--- src/rtl/cdc_pkg.sv ---
// Shared CDC constants: default synchronizer depth, default bus width and minimum legal depth.
package cdc_pkg;

  localparam int unsigned DSYNC_NUM_STAGES_DEF = 2;
  localparam int unsigned DSYNC_BUS_WIDTH_DEF  = 8;
  localparam int unsigned DSYNC_MIN_STAGES     = 2;

endpackage : cdc_pkg

--- src/rtl/data_sync_pulse_if.sv ---
// Source-to-destination bus crossing signals for data_sync_pulse.
// BUS_ERR only exists when DSYNC_ERR_EN is defined.
interface data_sync_pulse_if #(
  parameter int unsigned BUS_WIDTH = cdc_pkg::DSYNC_BUS_WIDTH_DEF
);

  logic [BUS_WIDTH-1:0] UNSYNC_BUS;
  logic                 BUS_ENABLE;
  logic [BUS_WIDTH-1:0] SYNC_BUS;
  logic                 ENABLE_PULSE;
`ifdef DSYNC_ERR_EN
  logic                 BUS_ERR;
`endif

  modport master (
    output UNSYNC_BUS,
    output BUS_ENABLE,
    input  SYNC_BUS,
`ifdef DSYNC_ERR_EN
    input  BUS_ERR,
`endif
    input  ENABLE_PULSE
  );

  modport slave (
    input  UNSYNC_BUS,
    input  BUS_ENABLE,
    output SYNC_BUS,
`ifdef DSYNC_ERR_EN
    output BUS_ERR,
`endif
    output ENABLE_PULSE
  );

endinterface : data_sync_pulse_if

--- src/rtl/bit_sync_chain.sv ---
// Single-bit multi-flop synchronizer: NUM_STAGES flops shifting d_i to q_o, async active-low reset.
module bit_sync_chain
  import cdc_pkg::*;
#(
  parameter int unsigned NUM_STAGES = DSYNC_NUM_STAGES_DEF
) (
  input  logic clk_i,
  input  logic rst_ni,
  input  logic d_i,
  output logic q_o
);

  logic [NUM_STAGES-1:0] sync_q;
  logic [NUM_STAGES-1:0] sync_d;

  always_comb begin
    sync_d = {sync_q[NUM_STAGES-2:0], d_i};
  end

  always_ff @(posedge clk_i or negedge rst_ni) begin
    if (!rst_ni) begin
      sync_q <= '0;
    end else begin
      sync_q <= sync_d;
    end
  end

  assign q_o = sync_q[NUM_STAGES-1];

endmodule : bit_sync_chain

--- src/rtl/data_sync_pulse.sv ---
// Multi-bit CDC receiver: synchronizes a level enable, captures the bus on its rising edge and
// emits a one-cycle ENABLE_PULSE. Optional sticky hold-window check enabled by DSYNC_ERR_EN.
module data_sync_pulse
  import cdc_pkg::*;
#(
  parameter int unsigned NUM_STAGES = DSYNC_NUM_STAGES_DEF,
  parameter int unsigned BUS_WIDTH  = DSYNC_BUS_WIDTH_DEF
) (
  input  logic                     CLK,
  input  logic                     RST,
  data_sync_pulse_if.slave         dsync
);

  if (NUM_STAGES < DSYNC_MIN_STAGES) begin : g_stage_chk
    $fatal(1, "data_sync_pulse: NUM_STAGES below DSYNC_MIN_STAGES");
  end

  logic                 en_s;
  logic                 rise;
  logic                 pulse_q,        pulse_d;
  logic                 enable_pulse_q, enable_pulse_d;
  logic [BUS_WIDTH-1:0] sync_bus_q,     sync_bus_d;

  bit_sync_chain #(
    .NUM_STAGES (NUM_STAGES)
  ) u_en_sync (
    .clk_i  (CLK),
    .rst_ni (RST),
    .d_i    (dsync.BUS_ENABLE),
    .q_o    (en_s)
  );

  always_comb begin
    rise           = en_s & ~pulse_q;
    pulse_d        = en_s;
    enable_pulse_d = rise;
    sync_bus_d     = rise ? dsync.UNSYNC_BUS : sync_bus_q;
  end

  always_ff @(posedge CLK or negedge RST) begin
    if (!RST) begin
      pulse_q        <= 1'b0;
      enable_pulse_q <= 1'b0;
      sync_bus_q     <= '0;
    end else begin
      pulse_q        <= pulse_d;
      enable_pulse_q <= enable_pulse_d;
      sync_bus_q     <= sync_bus_d;
    end
  end

  assign dsync.SYNC_BUS     = sync_bus_q;
  assign dsync.ENABLE_PULSE = enable_pulse_q;

`ifdef DSYNC_ERR_EN
  logic bus_err_q, bus_err_d;

  // Bus must match the captured value for as long as the synchronized enable stays high.
  always_comb begin
    bus_err_d = bus_err_q | (en_s & pulse_q & (dsync.UNSYNC_BUS != sync_bus_q));
  end

  always_ff @(posedge CLK or negedge RST) begin
    if (!RST) begin
      bus_err_q <= 1'b0;
    end else begin
      bus_err_q <= bus_err_d;
    end
  end

  assign dsync.BUS_ERR = bus_err_q;
`endif

endmodule : data_sync_pulse

--- src/flat_wrapper.sv ---
// flat-port wrapper written by rule: the top's interface ports become plain ports
module data_sync_pulse_flat import cdc_pkg::*;
#(
  parameter int unsigned NUM_STAGES = DSYNC_NUM_STAGES_DEF,
  parameter int unsigned BUS_WIDTH  = DSYNC_BUS_WIDTH_DEF
)
  (CLK, RST, dsync_UNSYNC_BUS, dsync_BUS_ENABLE, dsync_SYNC_BUS, dsync_ENABLE_PULSE);
  data_sync_pulse_if #(.BUS_WIDTH(BUS_WIDTH)) dsync_i ();
  input  logic CLK;
  input  logic RST;
  input wire logic [$bits(dsync_i.UNSYNC_BUS)-1:0] dsync_UNSYNC_BUS;
  input wire logic [$bits(dsync_i.BUS_ENABLE)-1:0] dsync_BUS_ENABLE;
  output wire logic [$bits(dsync_i.SYNC_BUS)-1:0] dsync_SYNC_BUS;
  output wire logic [$bits(dsync_i.ENABLE_PULSE)-1:0] dsync_ENABLE_PULSE;
  assign dsync_i.UNSYNC_BUS = dsync_UNSYNC_BUS;
  assign dsync_i.BUS_ENABLE = dsync_BUS_ENABLE;
  assign dsync_SYNC_BUS = dsync_i.SYNC_BUS;
  assign dsync_ENABLE_PULSE = dsync_i.ENABLE_PULSE;
  data_sync_pulse #(.NUM_STAGES(NUM_STAGES), .BUS_WIDTH(BUS_WIDTH)) u_core (.CLK(CLK), .RST(RST), .dsync(dsync_i));
endmodule
--- config.mk ---
export PLATFORM = ihp-sg13g2
export DESIGN_NAME = data_sync_pulse_flat
export DESIGN_NICKNAME = d
export VERILOG_FILES = /design/src/rtl/cdc_pkg.sv /design/src/rtl/data_sync_pulse_if.sv /design/src/rtl/bit_sync_chain.sv /design/src/rtl/data_sync_pulse.sv /design/src/flat_wrapper.sv
export SDC_FILE = /design/constraint.sdc
export NUM_CORES = 1
export LEC_CHECK = 0
export ABC_AREA = 1
export BUFFER_PORTS_ARGS = -buffer_cell sg13g2_buf_1
export CAP_MARGIN = 40
export CORE_AREA = 25 25 88 91
export DETAILED_ROUTE_END_ITERATION = 10
export DIE_AREA = 0 0 113 116
export GPL_ROUTABILITY_DRIVEN = 0
export PLACE_DENSITY = 0.52
export SLEW_MARGIN = 5
export SYNTH_ARGS = -nofsm -noshare
export SYNTH_HDL_FRONTEND = slang
export SYNTH_SLANG_ARGS = --single-unit
--- constraint.sdc ---
create_clock -name CLK -period 1.7 [get_ports CLK]
set_clock_uncertainty 0.1 [all_clocks]
set_input_delay 0.085 -clock CLK [delete_from_list [all_inputs] [get_ports CLK]]
set_output_delay 0.085 -clock CLK [all_outputs]
set_load 0.005 [all_outputs]
==> tab_implementation.tex <==
\begin{tabular}{lr}
\hline
Metric & Value \\
\hline
\multicolumn{2}{l}{\textbf{GRT}} \\
\quad Wire length of the first global-routing pass & 2793 um \\
\quad GR Overflow Total & 0 \\
\quad Maximum number of pins on one net before global-route repair & 9 \\
\quad Via count of the first global-routing pass & 411 \\
\quad Number of antenna violations at the first check in global routing & 0 \\
\quad Overall routing resource usage & 0.02090 \\
\multicolumn{2}{l}{\textbf{Timing}} \\
\quad Worst Hold Margin & 0.08158 ns \\
\quad Slew of the pin with the lowest slew margin & 0.2201 ns \\
\quad Number of hold violations in the final report & 0 \\
\quad Pins over their fanout limit & 0 \\
\quad Setup-violating endpoint count in the final report & 0 \\
\quad Min setup slack post-route & 0.8489 ns \\
\quad Relative slew slack & 0.9122 \\
\quad Achievable Freq & about 1.2 GHz \\
\quad Final count of pins violating max slew & 0 \\
\quad Final period utilization & 0.5007 \\
\quad Post-layout minimum cycle time & 0.8511 ns \\
\quad Post-route setup TNS & 0 ns \\
\quad RSZ-0062 raised after global routing & false \\
\multicolumn{2}{l}{\textbf{CTS}} \\
\quad CTS tree & built \\
\quad Sinks on Clock Net & 12 \\
\quad Clock tree buffer depth & 2 \\
\quad CTS buffer count & 3 \\
\quad CTS clk-pin slew, worst paths & 0.07 ns \\
\quad Clock latency of the later-clocked register in the worst-skew pair & 0.17 ns \\
\quad Maximum level of the CTS H-tree & 1 \\
\quad Library cell used as clock root buffer & sg13g2\_buf\_2 \\
\multicolumn{2}{l}{\textbf{Route}} \\
\quad Antenna-violating nets left & 0 \\
\quad Starting DRT DRC Count & 19 \\
\quad Number of vias per cell after detailed routing & around 4.9 \\
\quad DRC violations left & 0 \\
\quad Routed via count & 360 \\
\quad Metal4 WL & 0 um \\
\quad Metal2 Routed Length & roughly 1000 um \\
\quad Routed WL per cell & 24.23 um \\
\quad First-pass detailed-route iteration total & 3 \\
\quad Metal3 WL post-DR & 795 um \\
\quad Final Routed Wirelength & between 1500 and 2000 um \\
\multicolumn{2}{l}{\textbf{Floorplan}} \\
\quad Total I/O pin count & 20 \\
\quad Die boundary width & approximately 110 um \\
\quad Rows & 17 \\
\quad Tapcells inserted & 0 \\
\quad Core Region & 4010 um\^{}2 \\
\quad Area of the die & around 13000 um\^{}2 \\
\quad Vertical die dimension & 116 um \\
\quad Starting Density & 0.2122 \\
\multicolumn{2}{l}{\textbf{Setup path}} \\
\quad CP max FO & 8 \\
\quad Critical path type & reg -> reg \\
\quad Series of cell instances along the critical path & inv\_16 -> buf\_1 -> nand3\_1 -> nand2\_1 \\
\quad Largest delay share family, worst path & flip-flops \\
\quad Required time of the worst setup path & 1.65 ns \\
\quad Critical Path End Type & flip-flop \\
\quad Data arrival time of the critical path & 0.80 ns \\
\quad Worst-path cell with the longest stage delay & sg13g2\_dfrbpq\_1 \\
\quad Startpoint Class & flip-flop \\
\quad Slack of the worst reg-to-reg path & 0.85 ns \\
\quad CP peak stage delay & 0.28 ns \\
\quad Buffer and inverter count on the worst path & 2 \\
\multicolumn{2}{l}{\textbf{Yosys}} \\
\quad Number of flip-flops and latches in the synthesized netlist & 12 \\
\quad Total nets after synthesis & slightly above 50 \\
\quad Netlist Area Pre-Place & 851.0 um\^{}2 \\
\quad Portion of the post-synthesis area used by sequential elements & 0.6908 \\
\quad Avg Inst Size Synth & between 20 and 25 um\^{}2 \\
\quad Count of warnings emitted by yosys & 1 \\
\quad Number of standard cells after synthesis & 40 \\
\quad Number of distinct library cells after synthesis & 7 \\
\multicolumn{2}{l}{\textbf{Cells and area}} \\
\quad Share of layout cells above drive strength 1 & 0.06757 \\
\quad Area growth from synthesis to layout & 37.31\% \\
\quad Nets & 87 \\
\quad Fill count & 279 \\
\quad Post-layout util & 0.2914 \\
\quad Count of antenna diodes in the layout & 0 \\
\multicolumn{2}{l}{\textbf{Place}} \\
\quad Count of port buffers added during placement & 19 \\
\quad Dpl ws & a little under 0.9 ns \\
\quad Post-detail-place hpwl & 1475 um \\
\multicolumn{2}{l}{\textbf{Power and ir drop}} \\
\quad Max IR drop VDD & 0.003007 V \\
\quad Static leakage & 182.8 nW \\
\quad Ratio of total power to cell area & 482.3 nW/um\^{}2 \\
\multicolumn{2}{l}{\textbf{Status}} \\
\quad Status & completed \\
\multicolumn{2}{l}{\textbf{Min path}} \\
\quad Path category of the worst min-delay check & in -> async \\
\multicolumn{2}{l}{\textbf{Job}} \\
\quad MaxCap Viol Count & 0 \\
\hline
\end{tabular}
[final timing paths]
path	startpoint	endpoint	depth (start not counted)
worst max-delay path	u_core.pulse_q	u_core.dsync.SYNC_BUS[0]	4
max in group asynchronous	RST	u_core.dsync.ENABLE_PULSE	2
worst min register to register	u_core.u_en_sync.sync_q[0]	u_core.u_en_sync.sync_q[1]	0
worst max register to register	u_core.pulse_q	u_core.dsync.SYNC_BUS[0]	4
worst min-delay path	RST	u_core.dsync.SYNC_BUS[7]	1
min in group CLK	u_core.u_en_sync.sync_q[0]	u_core.u_en_sync.sync_q[1]	0
[flip-flops by register name, summed over array words and instances, names as in the netlist]
signal and cells:
u_core.dsync.ENABLE_PULSE 1, u_core.dsync.SYNC_BUS 8, u_core.u_en_sync.sync_q 2, u_core.pulse_q 1
[cells in the final DEF (no fill, tap or decap)]
cell                  netlist  final
sg13g2_nand2_2              1      1
sg13g2_dfrbpq_1            12     12
sg13g2_nand2_1             16     16
sg13g2_inv_1                1      1
sg13g2_buf_2                0      3
sg13g2_buf_1                0     23
sg13g2_dlygate4sd3_1        0      9
sg13g2_inv_16               1      1
sg13g2_nand3_1              8      8
[per-layer routing]
metal	part of all wire	GRT usage
Metal2	0.56	0.05204
Metal3	0.44	0.03331
Metal4	0	0
Metal5	0	0
[final cells by class]
class	instances	area (um^2)	area share
Inverter	2	39.92	0.03416
Sequential cell	12	587.9	0.5031
Multi-Input combinational cell	25	199.6	0.1708
Clock buffer	3	27.22	0.02329
Timing Repair Buffer	32	313.9	0.2686
[report_power, final]
part	switching [W]	internal (W)
combinational	0.0000256	0.0000315
clock	0.0000543	0.0000353
sequential	0.00000919	0.000407
[repair_timing]
item	CTS	global route
setup buffers	0	0
hold endpoints to repair	9	0
hold buffers	9	0
resized for setup	0	0
[cell usage after synthesis (all sizes together)]
| master | number | area, um^2 |
|---|---|---|
| nand2 | 17 | 127.0 |
| buf | 1 | 23.59 |
| nand3 | 8 | 72.58 |
| dfrbpq | 12 | 587.9 |
| inv | 2 | 39.92 |
[cells by family (layout without fill, tap and decap cells)]
group	count (synthesis)	in the layout	share of synthesized area
buffers and inverters	3	37	0.07463
and+or+nand+nor	25	25	0.2345
DFF	12	12	0.6908
[stage by stage]
step                instance area, um^2  instances  total power (W)
floorplan                         851.0         40        0.0004422
global route                       1168         74        0.0005900
CTS                                1168         74        0.0005720
detailed placement                994.3         62        0.0004709
global placement                  994.3         62        0.0004708
finish                             1168         74        0.0005636
[worst register-to-register path, stage by stage (launching register included)]
cell and delay, ns:
sg13g2_dfrbpq_1 0.28, sg13g2_inv_16 0.04, sg13g2_buf_1 0.16, sg13g2_nand3_1 0.10
sg13g2_nand2_1 0.06
No activity file was read; power rests on OpenSTA's default activity.
